--- config.mk ---
export PLATFORM = ihp-sg13g2
export DESIGN_NAME = reg_access_seq
export DESIGN_NICKNAME = d
export VERILOG_FILES = /design/src/rtl/reg_access_seq_pkg.sv /design/src/rtl/reg_access_seq.sv
export SDC_FILE = /design/constraint.sdc
export NUM_CORES = 1
export LEC_CHECK = 0
export BUFFER_PORTS_ARGS = -buffer_cell sg13g2_buf_2
export CAP_MARGIN = 20
export CORE_MARGIN = 20
export CORE_UTILIZATION = 30
export DETAILED_ROUTE_END_ITERATION = 16
export GPL_TIMING_DRIVEN = 0
export HOLD_SLACK_MARGIN = 0.03
export SETUP_SLACK_MARGIN = 0.15
export SYNTH_ARGS = -nofsm -noshare
export SYNTH_HDL_FRONTEND = slang
export SYNTH_SLANG_ARGS = --single-unit
export TNS_END_PERCENT = 20
--- constraint.sdc ---
create_clock -name clk -period 2.4 [get_ports clk]
set_input_delay 0.24 -clock clk [delete_from_list [all_inputs] [get_ports clk]]
set_output_delay 0.24 -clock clk [all_outputs]
set_load 0.01 [all_outputs]
--- src/rtl/reg_access_seq_pkg.sv ---
// +----------------------------------------------------------------------------+
// | reg_access_seq_pkg : shared widths, timeout default and sequencer states   |
// | Revision: 1.0                                                              |
// +----------------------------------------------------------------------------+
`default_nettype none

package reg_access_seq_pkg;

    localparam int DEF_WORD_WIDTH   = 16;
    localparam int DEF_NIB_WIDTH    = 4;
    localparam int DEF_EXEC_TIMEOUT = 15;

    typedef enum logic [2:0] {
        RAS_IDLE = 3'd0,
        RAS_RD_A = 3'd1,
        RAS_RD_B = 3'd2,
        RAS_EXEC = 3'd3,
        RAS_WB   = 3'd4,
        RAS_DONE = 3'd5
    } ras_state_e;

endpackage : reg_access_seq_pkg

`default_nettype wire

--- src/rtl/reg_access_seq.sv ---
// +----------------------------------------------------------------------------+
// | reg_access_seq : reads operands, waits for the datapath, writes back       |
// | Revision: 1.0                                                              |
// +----------------------------------------------------------------------------+
`default_nettype none

module reg_access_seq
    import reg_access_seq_pkg::*;
#(
    parameter int WORD_WIDTH   = DEF_WORD_WIDTH,
    parameter int NIB_WIDTH    = DEF_NIB_WIDTH,
    parameter int EXEC_TIMEOUT = DEF_EXEC_TIMEOUT
) (
    input  logic                  clk,
    input  logic                  do_reset_n,
    input  logic                  start,
    input  logic                  rd_a_en,
    input  logic [NIB_WIDTH-1:0]  rd_a_num,
    input  logic                  rd_b_en,
    input  logic [NIB_WIDTH-1:0]  rd_b_num,
    input  logic                  wr_en,
    input  logic [NIB_WIDTH-1:0]  wr_num,
    input  logic                  result_valid,
    input  logic [WORD_WIDTH-1:0] result,
    input  logic [WORD_WIDTH-1:0] regout,
    output logic [NIB_WIDTH-1:0]  regnum,
    output logic [WORD_WIDTH-1:0] regval,
    output logic                  regset,
    output logic [WORD_WIDTH-1:0] opa,
    output logic [WORD_WIDTH-1:0] opb,
    output logic                  ops_valid,
    output logic                  busy,
    output logic                  done,
    output logic                  timeout
);

    localparam logic [NIB_WIDTH-1:0] c_tmo_last = NIB_WIDTH'(EXEC_TIMEOUT - 1);

    ras_state_e            state_q, state_d;
    logic                  b_en_q, b_en_d;
    logic                  wr_en_q, wr_en_d;
    logic [NIB_WIDTH-1:0]  a_num_q, a_num_d;
    logic [NIB_WIDTH-1:0]  b_num_q, b_num_d;
    logic [NIB_WIDTH-1:0]  wr_num_q, wr_num_d;
    logic [WORD_WIDTH-1:0] opa_q, opa_d;
    logic [WORD_WIDTH-1:0] opb_q, opb_d;
    logic [WORD_WIDTH-1:0] res_q, res_d;
    logic [NIB_WIDTH-1:0]  cnt_q, cnt_d;
    logic                  timeout_q, timeout_d;

    always_ff @(posedge clk or negedge do_reset_n) begin
        if (!do_reset_n) begin
            state_q   <= RAS_IDLE;
            b_en_q    <= 1'b0;
            wr_en_q   <= 1'b0;
            a_num_q   <= '0;
            b_num_q   <= '0;
            wr_num_q  <= '0;
            opa_q     <= '0;
            opb_q     <= '0;
            res_q     <= '0;
            cnt_q     <= '0;
            timeout_q <= 1'b0;
        end else begin
            state_q   <= state_d;
            b_en_q    <= b_en_d;
            wr_en_q   <= wr_en_d;
            a_num_q   <= a_num_d;
            b_num_q   <= b_num_d;
            wr_num_q  <= wr_num_d;
            opa_q     <= opa_d;
            opb_q     <= opb_d;
            res_q     <= res_d;
            cnt_q     <= cnt_d;
            timeout_q <= timeout_d;
        end
    end

    // Strobes and the stack address depend only on state and latched fields.
    always_comb begin
        state_d   = state_q;
        b_en_d    = b_en_q;
        wr_en_d   = wr_en_q;
        a_num_d   = a_num_q;
        b_num_d   = b_num_q;
        wr_num_d  = wr_num_q;
        opa_d     = opa_q;
        opb_d     = opb_q;
        res_d     = res_q;
        cnt_d     = cnt_q;
        timeout_d = timeout_q;
        regnum    = '0;
        regval    = '0;
        regset    = 1'b0;
        ops_valid = 1'b0;
        done      = 1'b0;

        case (state_q)
            RAS_IDLE: begin
                if (start) begin
                    b_en_d    = rd_b_en;
                    wr_en_d   = wr_en;
                    a_num_d   = rd_a_num;
                    b_num_d   = rd_b_num;
                    wr_num_d  = wr_num;
                    opa_d     = '0;
                    opb_d     = '0;
                    cnt_d     = '0;
                    timeout_d = 1'b0;
                    if (rd_a_en)      state_d = RAS_RD_A;
                    else if (rd_b_en) state_d = RAS_RD_B;
                    else              state_d = RAS_EXEC;
                end
            end
            RAS_RD_A: begin
                regnum  = a_num_q;
                opa_d   = regout;
                state_d = b_en_q ? RAS_RD_B : RAS_EXEC;
            end
            RAS_RD_B: begin
                regnum  = b_num_q;
                opb_d   = regout;
                state_d = RAS_EXEC;
            end
            RAS_EXEC: begin
                ops_valid = 1'b1;
                cnt_d     = cnt_q + 1'b1;
                // A result on the final counted cycle still wins over the timeout.
                if (result_valid) begin
                    res_d   = result;
                    state_d = wr_en_q ? RAS_WB : RAS_DONE;
                end else if (cnt_q == c_tmo_last) begin
                    timeout_d = 1'b1;
                    state_d   = RAS_DONE;
                end
            end
            RAS_WB: begin
                regnum  = wr_num_q;
                regval  = res_q;
                regset  = 1'b1;
                state_d = RAS_DONE;
            end
            RAS_DONE: begin
                done    = 1'b1;
                state_d = RAS_IDLE;
            end
            default: state_d = RAS_IDLE;
        endcase
    end

    assign busy    = (state_q != RAS_IDLE);
    assign opa     = opa_q;
    assign opb     = opb_q;
    assign timeout = timeout_q;

endmodule : reg_access_seq

`default_nettype wire

==> results of run 1 <==
==> final cells by class <==
cell class | instances | area, µm² | area share, %
inverters | 23 | 125.2 | 1.696
multi-input cells | 168 | 1969 | 26.66
plain buffers | 19 | 217.7 | 2.949
clock inverters | 10 | 54.43 | 0.7373
flip-flops and latches | 70 | 3429 | 46.45
repair buffers | 138 | 1196 | 16.20
clock buffers | 17 | 391.9 | 5.308
==> cells in the mapped netlist (all sizes together) <==
cell and count:
a21o 18, a21oi 4, a221oi 1, a22oi 7
and2 18, and3 17, buf 19, dfrbpq 70
inv 23, mux2 32, nand2 3, nand2b 6
nand3 22, nand3b 1, nor2 5, nor2b 4
nor3 2, nor4 1, o21ai 24, or2 3
==> layer usage <==
layer,vias to the layer above,GRT usage [%],wire [µm]
Metal1,1338,-,-
Metal2,1107,14.02,7245
Metal3,10,9.318,5987
Metal4,0,0,64
Metal5,-,0,0
==> sequential cells by signal, summed over array words and instances, names as in the netlist <==
signal / count
timeout: 1
state_q: 3
b_num_q: 4
wr_en_q: 1
b_en_q: 1
res_q: 16
a_num_q: 4
opb: 16
opa: 16
wr_num_q: 4
cnt_q: 4
==> power groups by stage <==
stage	Combinational, µW	Clock, µW	Sequential, µW
CTS	1510	877	2510
global route	1630	922	2550
global placement	1420	0	2520
finish	1470	853	2510
floorplan	875	0	2530
detailed placement	1500	0	2530
==> worst paths after layout <==
kind / startpoint / endpoint / depth (start not counted)
max: state_q[0] / regval[13] / 10
min: regout[12] / opb[12] / 3
max reg2reg: state_q[0] / res_q[7] / 8
min reg2reg: opb[8] / opb[8] / 2
max in group asynchronous: do_reset_n / wr_num_q[2] / 4
min in group asynchronous: do_reset_n / wr_num_q[0] / 2
==> critical path, delay by kind of cell, from the launching register on <==
kind          cells  cell delay, ps
buf+inv           7             820
simple gates      3             360
flops             1             180
==> cells by family (layout without fill, tap and decap cells) <==
logic type | count (synthesis) | count (layout) | synth area share [%]
mux | 32 | 32 | 10.11
simple gates | 82 | 82 | 14.19
flops | 70 | 70 | 59.74
compound gates | 54 | 54 | 9.983
buf+inv | 42 | 207 | 5.974
==> through the flow <==
step                util, %  hold slack [ps]  total power (µW)
finish                40.51            82.20              4832
global route          40.51            55.51              5103
CTS                   40.51            68.11              4899
detailed placement    38.06            290.6              4030
global placement      36.82            287.7              3933
floorplan                 -            297.9              3407
==> results list, run 1 <==
* Result of the run: complete, but fails checks
* Violations in the final reports: max-fanout violations
- At the end of the flow, the number of nets in the layout was 488.
* Syn_nets: 331
- Measured along the x axis, the die boundary spans 178.3 µm.
- Dividing total power by cell area gives a power density of 654.5 nW/µm².
- GRT Total Usage: 5.704%
* Combinational share of power: 30.5%
- At the pin with the least slew margin, the transition time is 240.8 ps.
- Site row count: 35
- Worst EP required: 2160 ps
* TritonCTS Buffers: 17
* Fraction of final layout cells sized beyond drive strength 1: 31.46%
- The worst register-to-register path has a setup slack of 900 ps.
* Detail Route Antenna Nets: 0
- Setup violations remaining at the end of the flow were counted as 0.
* Element type at the critical path start: register
- Share of synthesized area occupied by flip-flops and latches: 59.74%
- Synthesis produced 280 cells.
- Number of buffers inserted by post-CTS setup repair: 0
- Across the run, the number of max-cap violations was 0.
* Class of the tightest hold or removal check: primary input to register
- Pins over their fanout limit: 1
- After synthesis the netlist holds a flip-flop and latch count of 70.
- Crit-path cells: buf_8, buf_1, nor2_1, and2_1, buf_2, buf_1, buf_2, buf_1, and2_1, buf_2
- Final weighted congestion in routability-driven placement: 0.5094
* Buffers on Ports: 107
- Count of endpoints failing hold in the final timing report: 0
* Clock power share: 17.6%
- Dividing the detail-routed wire length by the instance count gives 29.88 µm.
- With fillers left out, the area of the finished cells amounts to 7383 µm².
* IO Count: 108
- Most used cells in the layout excluding fill and tap cells: sg13g2_buf_2 (112), sg13g2_dfrbpq_1 (70), sg13g2_buf_1 (39)
* Post-Route Skew: 4.289 ps
- Clock tree synthesis found a total of 70 sinks.
* Initial antenna violation count: 0
- Most frequent standard cell in the layout excluding fill and tap cells: sg13g2_buf_2
- Register share of total power: 51.9%
- Clock tree root driver cell: sg13g2_buf_4
- Pint: 3598 µW
* Crit path kind: register to output port
* Vertical die dimension: 178.3 µm
- For this run, the number of Yosys warnings is 1.
* Worst ir drop on vdd: 6176 µV
- Counting distinct cell types in the post-synthesis netlist gives 26.
- Initial cell density of the core: 31.50%
- The synthesized design devotes to its leading area cell type 59.74% of total area.
* Leakage power figure: 0.7163 µW
- Summed over all nets, the switching power comes to 1233 µW.
- Summing all placed instances gives a cell area of 6936 µm².
- The area growth from synthesis to layout is 28.60%.
* Largest net degree at the start of global routing: 17
- Cell at the slowest stage of the critical path: sg13g2_dfrbpq_1
- Via count: 2455
* Drt drc: 0
- In this run the worst path has a maximum fanout of 8.
- Net switching is 25.53% of the power.
- Subtracting the final worst setup slack from the clock period gives 1929 ps.
- Buffers inserted to repair hold after CTS numbered 0.
- Excluding fillers, the count of instances in the completed layout stands at 445.
* Post-cts sizing count: 0
- Number of violations reported at the end of detailed-routing iteration 0: 86
- Biggest cell delay along the critical path: 180 ps
- DP Cell Count: 418
- The number of antenna diodes in the final layout is 0.
- Post-Place Setup Slack: 766.7 ps
- Source-to-sink clock delay at the later pin of the worst-skew pair: 330 ps
- Length of the first detailed-routing pass in iterations: 4
- Portion of the clock cycle consumed by the worst path in the final layout: 80.36%
* Clk buf depth: 2
- Post-Synthesis Mean Instance Area: 20.50 µm²
- Average vias per placed instance: 5.517
- The H-tree was split into 4 levels.
- The die covers 31800 µm².
- Sorting the synthesized cells by area gives the leading types as sg13g2_dfrbpq_1 (60%), sg13g2_mux2_1 (10%), sg13g2_a21o_1 (4.0%).
* Achievable Freq: 0.5185 GHz
* Post-detailed-routing wire length: 13300 µm
- Sum of negative setup slack: 0 ps
- Cell area after technology mapping: 5741 µm²
- Measured against its own limit, the worst slew margin works out to 90.40%.
- The number of global-route vias before repair was 2718.
* Total half-perimeter wirelength after legalization and detailed placement: 10540 µm
- After clock tree synthesis, the clock-pin slew on the worst setup and hold paths is 30 ps.
* Element type at the critical path end: output port
- Number of max-slew violations in the final report: 0
* TritonCTS clock tree: done
* Global-route wire length before repair: 19600 µm
* Post-synth top area cell: sg13g2_dfrbpq_1
- Setup slack closes at 471.5 ps.
- The region available for standard cell placement spans 18230 µm².
- STA puts the critical path data arrival time at 1690 ps.
- Setup repair after global routing left no endpoint under its margin.
* Total global routing overflow: 0
* Taps Inserted: 0
- Counting the fill cells in the layout gives 1158.
Note: power is estimated with default switching activity, not from simulation.
==> run 2, diff against run 1 <==
clock period = 1.6 ns   (was 2.4 ns; I/O delays follow)
==> run 2 against run 1 <==
  * The flow still finishes with violations (max-fanout violations)
  * Power rose by 61%
  * Core utilization rose by 6.3 points
  * Design area is 16% higher
  * Global-route usage is 0.30 points higher
  * Largest power group unchanged
  * Highest routed layer unchanged
==> results list, run 2 (synthesized netlist as in run 1, its figures left out) <==
* Initial cell density of the core: 31.50%
- In this run the tool buffered the top-level ports with 107 buffer cells.
- Drt drc: 0
- Setup slack closes at 180.0 ps.
- The worst setup path is launched from a register.
- Achievable Freq: 0.7042 GHz
* Area growth syn-to-layout: 48.64%
- Uppermost layer routed: Metal4
* Taps Inserted: 0
* Antenna cell count: 0
- Clk buf depth: 2
* Most frequent standard cell in the layout excluding fill and tap cells: sg13g2_buf_2
- The clock arrives with 5.557 ps of skew.
- Detailed-routing wirelength on Metal2: 8039 µm
- The worst path needs 1420 ps of the cycle, external delays included.
* Source-to-sink clock delay at the later pin of the worst-skew pair: 330 ps
* Clock sink count: 70
- Die area: 31800 µm²
- Post-Place Setup Slack: 46.72 ps
- For the worst setup path, the data arrival time is 1260 ps.
- CTS built an H-tree with a depth of 4.
- Element type at the critical path end: output port
- Post-detailed-routing wire length: 14170 µm
- Initial antenna violation count: 0
* Largest net degree at the start of global routing: 17
- Routed wl Metal3: 6078 µm
* Routed length on Metal4: 48 µm
- Avg WL per Cell: 28.33 µm
- At the worst endpoint, the required time is 1440 ps.
- Pins over their fanout limit: 1
* Violations in the final reports: max-fanout violations
- Max Cap Violations: 0
- Worst ir drop on vdd: 11640 µV
- IO Count: 108
- Total global routing overflow: 0
- Clock tree root driver cell: sg13g2_buf_4
- Clock transition at path regs: 30 ps
- In the layout the commonest cells are sg13g2_buf_2 (114), sg13g2_dfrbpq_1 (69), sg13g2_dlygate4sd3_1 (46).
* Setup repair after global routing missed its margin: yes
- Detailed placement ended at an HPWL of 10540 µm.
- Portion of the clock cycle consumed by the worst path in the final layout: 88.75%
* Number of violations reported at the end of detailed-routing iteration 0: 67
- Measured slew at the worst slew-check pin: 247.5 ps
- Site row count: 35
- GRT Total Usage: 6.008%
- TritonCTS Buffers: 17
- The tightest min-delay check is of the primary input to register type.
- Count of endpoints failing hold in the final timing report: 0
* Cell Count, Final, Fillers Out: 500
- For the final routed database, the setup TNS stands at 0 ps.
* Result of the run: complete, but fails checks
- Once detail routing completed, the nets flagged for antenna violations numbered 0.
- Die Span X: 178.3 µm
- Fraction of final layout cells sized beyond drive strength 1: 32.20%
- DP Cell Count: 418
- Area of the placeable core: 18230 µm²
* Via count: 2676
- The first global-routing pass estimated 20870 µm of wire.
- Smallest hold slack: 50.60 ps
* Setup violation total in the final timing report: 0
* Length of the first detailed-routing pass in iterations: 4
- TritonCTS built the clock tree.
- Final weighted congestion in routability-driven placement: 0.5094
- The design draws 7759 µW.
* Power density over the cells: 909.3 nW/µm²
- For this run, the post-layout net count is 543.
- The number of pins with negative max-slew slack in the final report was 0.
- In this run the vertical extent of the chip is 178.3 µm.
- Crit path kind: register to output port
- The worst pin sits at a relative slew slack of 90.13%.
- Of all nets on the critical path, the largest fanout is 8.
- The number of global-route vias before repair came to 2952.
- Average vias per placed instance: 5.352
* Leakage power figure: 0.6740 µW
[run 2: changes by cell type in the layout (fill, tap and decap cells not counted), sizes merged]
cell	previous run	this run
dlygate4sd3	0	46
buf	174	183
[run 2: what timing repair did]
item	in CTS	in global routing
setup buffers	5	4
endpoints found under the setup margin	30	36
hold endpoints to repair	46	0
pin swaps	4	5
resized for setup	38	10
hold buffers	46	0
[run 2: cell type report]
class,instances,area (µm²)
Buffer,19,306.6
Clock buffer,17,391.9
Clock inverter,10,54.43
Fill cell,1076,9693
Inverter,23,125.2
Multi-Input combinational cell,168,1976
Sequential cell,70,3431
Timing Repair Buffer,193,2248
[run 2: worst max-delay path, stage by stage, from the launching register on]
cell	delay, ps
sg13g2_dfrbpq_1	180
sg13g2_buf_8	80
sg13g2_buf_16	70
sg13g2_nor2_2	60
sg13g2_and2_1	90
sg13g2_buf_2	80
sg13g2_buf_8	70
sg13g2_buf_16	70
sg13g2_buf_16	60
sg13g2_and2_1	80
sg13g2_buf_2	90
[run 2: power by group]
part | internal [µW] | switching, µW | total, µW
sequential | 3520 | 259 | 3780
clock | 771 | 503 | 1280
combinational | 1510 | 1200 | 2710
total | 5800 | 1960 | 7760
[run 2: metrics by stage]
step	cell area (µm²)	utilization [%]
after floorplan	5741	-
after global placement	6711	36.82
after detailed placement	6936	38.06
after CTS	8379	45.97
after global routing	8533	46.82
final	8533	46.82
[run 2: path summary, 6_finish.rpt]
check	end	slack [ps]	cells after the start	from
max	regval[13]	180	10	state_q[1]
min	state_q[1]	50	3	start
max reg2reg	b_num_q[2]	250	8	state_q[2]
min reg2reg	opb[8]	300	2	opb[8]
max in group asynchronous	b_num_q[3]	800	4	do_reset_n
min in group asynchronous	wr_num_q[0]	250	2	do_reset_n
[run 2: layer usage]
layer	vias to the layer above	GRT usage, %
Metal1	1449	-
Metal2	1214	15.47
Metal3	13	9.274
Metal4	0	0
Metal5	-	0
==> run 3, diff against run 2 <==
ABC_AREA = 1   (was not set)
==> run 3 against run 2 <==
  * Synthesized cell count increased by 1.8%
  * Critical path type unchanged
  * Final cell count is 1.4% lower
  * Maximum frequency is 3.7% higher
  * The run still ends with max-fanout violations unresolved
  * Wire length decreased by 8.9%
  * Largest power group unchanged
  * Clock-buffer cell count unchanged
  * Critical path depth is 2 lower
==> results list, run 3 <==
- Switching Power: 1717 µW
* Buffers on Ports: 107
* Number of violations reported at the end of detailed-routing iteration 0: 67
- In this run switching power makes up 24.49% of total power.
- The number of global-route vias before repair was 2893.
- Once the floorplan was initialized, standard cells occupied 30.87% of the core.
- Vertical die dimension: 175.5 µm
* Cell area after technology mapping: 5509 µm²
- Compared with the post-synthesis result, the final layout area differs by 44.04%.
- Clk buf depth: 2
- In this run, the combinational gates consume 28.6% of the power.
- Clock sink count: 70
* Pint: 5291 µW
- The floorplan has 35 rows.
- Area of the placeable core: 17840 µm²
- Final non-filler cell area: 7934 µm²
- Count of nets after finishing: 536
- Summed over all failing endpoints, the final setup total negative slack is 0 ps.
- Depth of the worst register-to-register path: 7
* Clock power share: 18.2%
* Number of synthesized register bits: 70
* Drt drc: 0
- Register share of total power: 53.3%
* Portion of the clock cycle consumed by the worst path in the final layout: 85.60%
- TritonCTS clock tree: done
- The startpoint identified for the worst hold timing path is result_valid.
- After legalization and detailed placement, the total HPWL measured 9671 µm.
- Final hold analysis gives a worst-case slack of 67.59 ps.
- VDD sags by at most 7582 µV.
- Post-Route Skew: 8.639 ps
- Achievable Freq: 0.7301 GHz
* Element type at the critical path end: output port
- CTS placed an instance of sg13g2_buf_4 at the clock tree root.
- Worst EP required: 1440 ps
* Most used standard cells in the synthesized netlist: sg13g2_dfrbpq_1 (70), sg13g2_nand2_1 (57), sg13g2_o21ai_1 (35), sg13g2_mux2_1 (29), sg13g2_inv_1 (28)
* Startpoint of the most critical register-to-register path: state_q[0]
* Class of the tightest hold or removal check: primary input to register
* Crit path kind: register to output port
* Headroom to the max-slew limit: 89.61%
* Taps Inserted: 0
* Most instantiated flip-flop cell in the synthesis netlist: sg13g2_dfrbpq_1
* Cell at the slowest stage of the critical path: sg13g2_dfrbpq_2
* Number of filler cells placed in the layout: 1070
- Count of endpoints failing hold in the final timing report: 0
- The H-tree was split into 4 levels.
- Detail Route Antenna Nets: 0
- The most numerous cell type found on the critical path is sg13g2_buf_2.
- Distinct cell type count of the synthesized netlist: 22
* Element type at the critical path start: register
- The initial antenna violation count is 0.
- Post-layout min period: 1370 ps
- Post-Synthesis Mean Instance Area: 19.33 µm²
* Count leader, synth: sg13g2_dfrbpq_1
- Counting every instance in the synthesized netlist gives 285.
* Die area: 30800 µm²
* Highest net fanout along the worst path: 8
* Buffer and inverter count on the worst path: 6
- Setup violations remaining at the end of the flow were counted as 0.
- The total overflow left after global routing is 0.
- GRT Total Usage: 5.785%
* Max Cap Violations: 0
- Final design utilization: 44.46%
- Warnings, synthesis: 1
- Dominant cells by area after synthesis: sg13g2_dfrbpq_1 (62%), sg13g2_mux2_1 (9.6%), sg13g2_nand2_1 (7.5%)
- Global-route wire length before repair: 19710 µm
- Power density over the cells: 883.3 nW/µm²
* Most frequent standard cell in the layout excluding fill and tap cells: sg13g2_buf_2
* Post-route total power: 7008 µW
- The max-fanout violation count is 1.
- The first TritonRoute pass finished after 4 iterations.
- Worst reg-to-reg setup slack: 270 ps
- For hold timing, the worst endpoint is timeout.
- In this run the horizontal extent of the chip is 175.5 µm.
- Measured slew at the worst slew-check pin: 260.5 ps
- Cell family contributing the most delay on the critical path: buffers and inverters
- Share of synthesized area occupied by flip-flops and latches: 62.25%
- The number of nets handed over by synthesis was 336.
* Critical path data arrival time: 1210 ps
- After clock tree synthesis, the clock-pin slew on the worst setup and hold paths is 30 ps.
* Area share of the leading cell type in the synthesized netlist: 62.25%
- Final weighted congestion in routability-driven placement: 0.5322
- Setup repair after global routing could not meet its margin everywhere.
* Largest net degree at the start of global routing: 17
- The flow ran to the end, but the final reports show violations.
- Average vias per placed instance: 5.260
* Standard cell area after detailed placement: 6632 µm²
- In this run the critical register-to-register path is captured at a_num_q[1].
- Dividing the detail-routed wire length by the instance count gives 26.18 µm.
- IO Count: 108
- The number of pins with negative max-slew slack in the final report came to 0.
- Summing over every cut layer, the via total after detailed routing is 2593.
* Crit-path cells: inv_4, nand3_1, buf_2, buf_4, buf_2, buf_8, nor2b_1, buf_2
- Source-to-sink clock delay at the later pin of the worst-skew pair: 340 ps
- The top cell types in the final layout, fill and taps aside, are sg13g2_buf_2 (110), sg13g2_dfrbpq_1 (67), sg13g2_nand2_1 (57).
- Violations in the final reports: max-fanout violations
- Number of cells on the worst hold path: 4
* Post-synth top area cell: sg13g2_dfrbpq_1
- TritonCTS created 17 clock buffers.
- Of the cells placed in the final design, the portion with a size suffix greater than 1 is 30.83%.
- For this design the static power due to leakage is 0.6816 µW.
- Post-detailed-routing wire length: 12910 µm
- The number of antenna diodes in the final layout is 0.
- Biggest cell delay along the critical path: 200 ps
## run 3: logic make-up after synthesis
group	after synthesis	share of synthesized area [%]
multiplexers	29	9.552
buffers and inverters	41	5.929
AND/OR/NAND/NOR	106	15.84
AO/OA/AOI/OAI	39	6.423
flip-flops	70	62.25
## run 3: area by class of cell
cell class	instances	area [µm²]	share of cell area, %
multi-input combinational	174	1764	22.23
buffer	11	156.0	1.967
sequential	70	3435	43.29
clock inverter	10	54.43	0.6860
clock buffer	17	391.9	4.939
timing repair buffer	181	1958	24.67
inverter	30	176.0	2.218
## run 3: worst max path at each step
| stage | start | cells past startpoint | end | slack, ps |
|---|---|---|---|---|
| 2_1_floorplan | state_q[1] | 6 | regnum[0] | 670 |
| 3_3_place_gp | do_reset_n | 1 | opb[8] | 310 |
| 3_5_place_dp | state_q[1] | 7 | a_num_q[1] | 150 |
| 4_1_cts | state_q[1] | 8 | regval[13] | 160 |
| 5_1_grt | state_q[0] | 8 | regval[14] | 90 |
| 6_report | state_q[0] | 8 | regval[13] | 230 |
## run 3: metal layers
metal	track usage [%]	vias up	wire, µm
Metal1	-	1386	-
Metal2	14.57	1197	7251
Metal3	9.194	10	5630
Metal4	0	0	27
Metal5	0	-	0
## run 3: worst min-delay path: stages
cell and delay (ps):
sg13g2_buf_2 70, sg13g2_inv_1 40, sg13g2_nand3b_1 50, sg13g2_nand2_1 50
## run 3: per-stage QoR
step | std cells | worst slack [ps]
after CTS | 487 | 162.6
after global placement | 392 | 308.0
after detailed placement | 413 | 152.0
final | 493 | 230.3
after global routing | 493 | 91.70
after floorplan | 285 | 665.2
## run 3: what timing repair did
item / 4_1_cts / 5_1_grt
hold endpoints to repair: 63 / 0
pin swaps: 0 / 1
setup buffers: 0 / 6
hold buffers: 47 / 0
setup endpoints to repair: 15 / 17
cloned: 0 / 0
resized for setup: 7 / 7
## run 3: power groups by stage
stage               Combinational [µW]  Sequential, µW  Clock, µW
floorplan                         1100            3760          0
global placement                  1810            3750          0
detailed placement                1890            3760          0
CTS                               1970            3750       1310
global route                      2220            3800       1390
finish                            2000            3730       1270
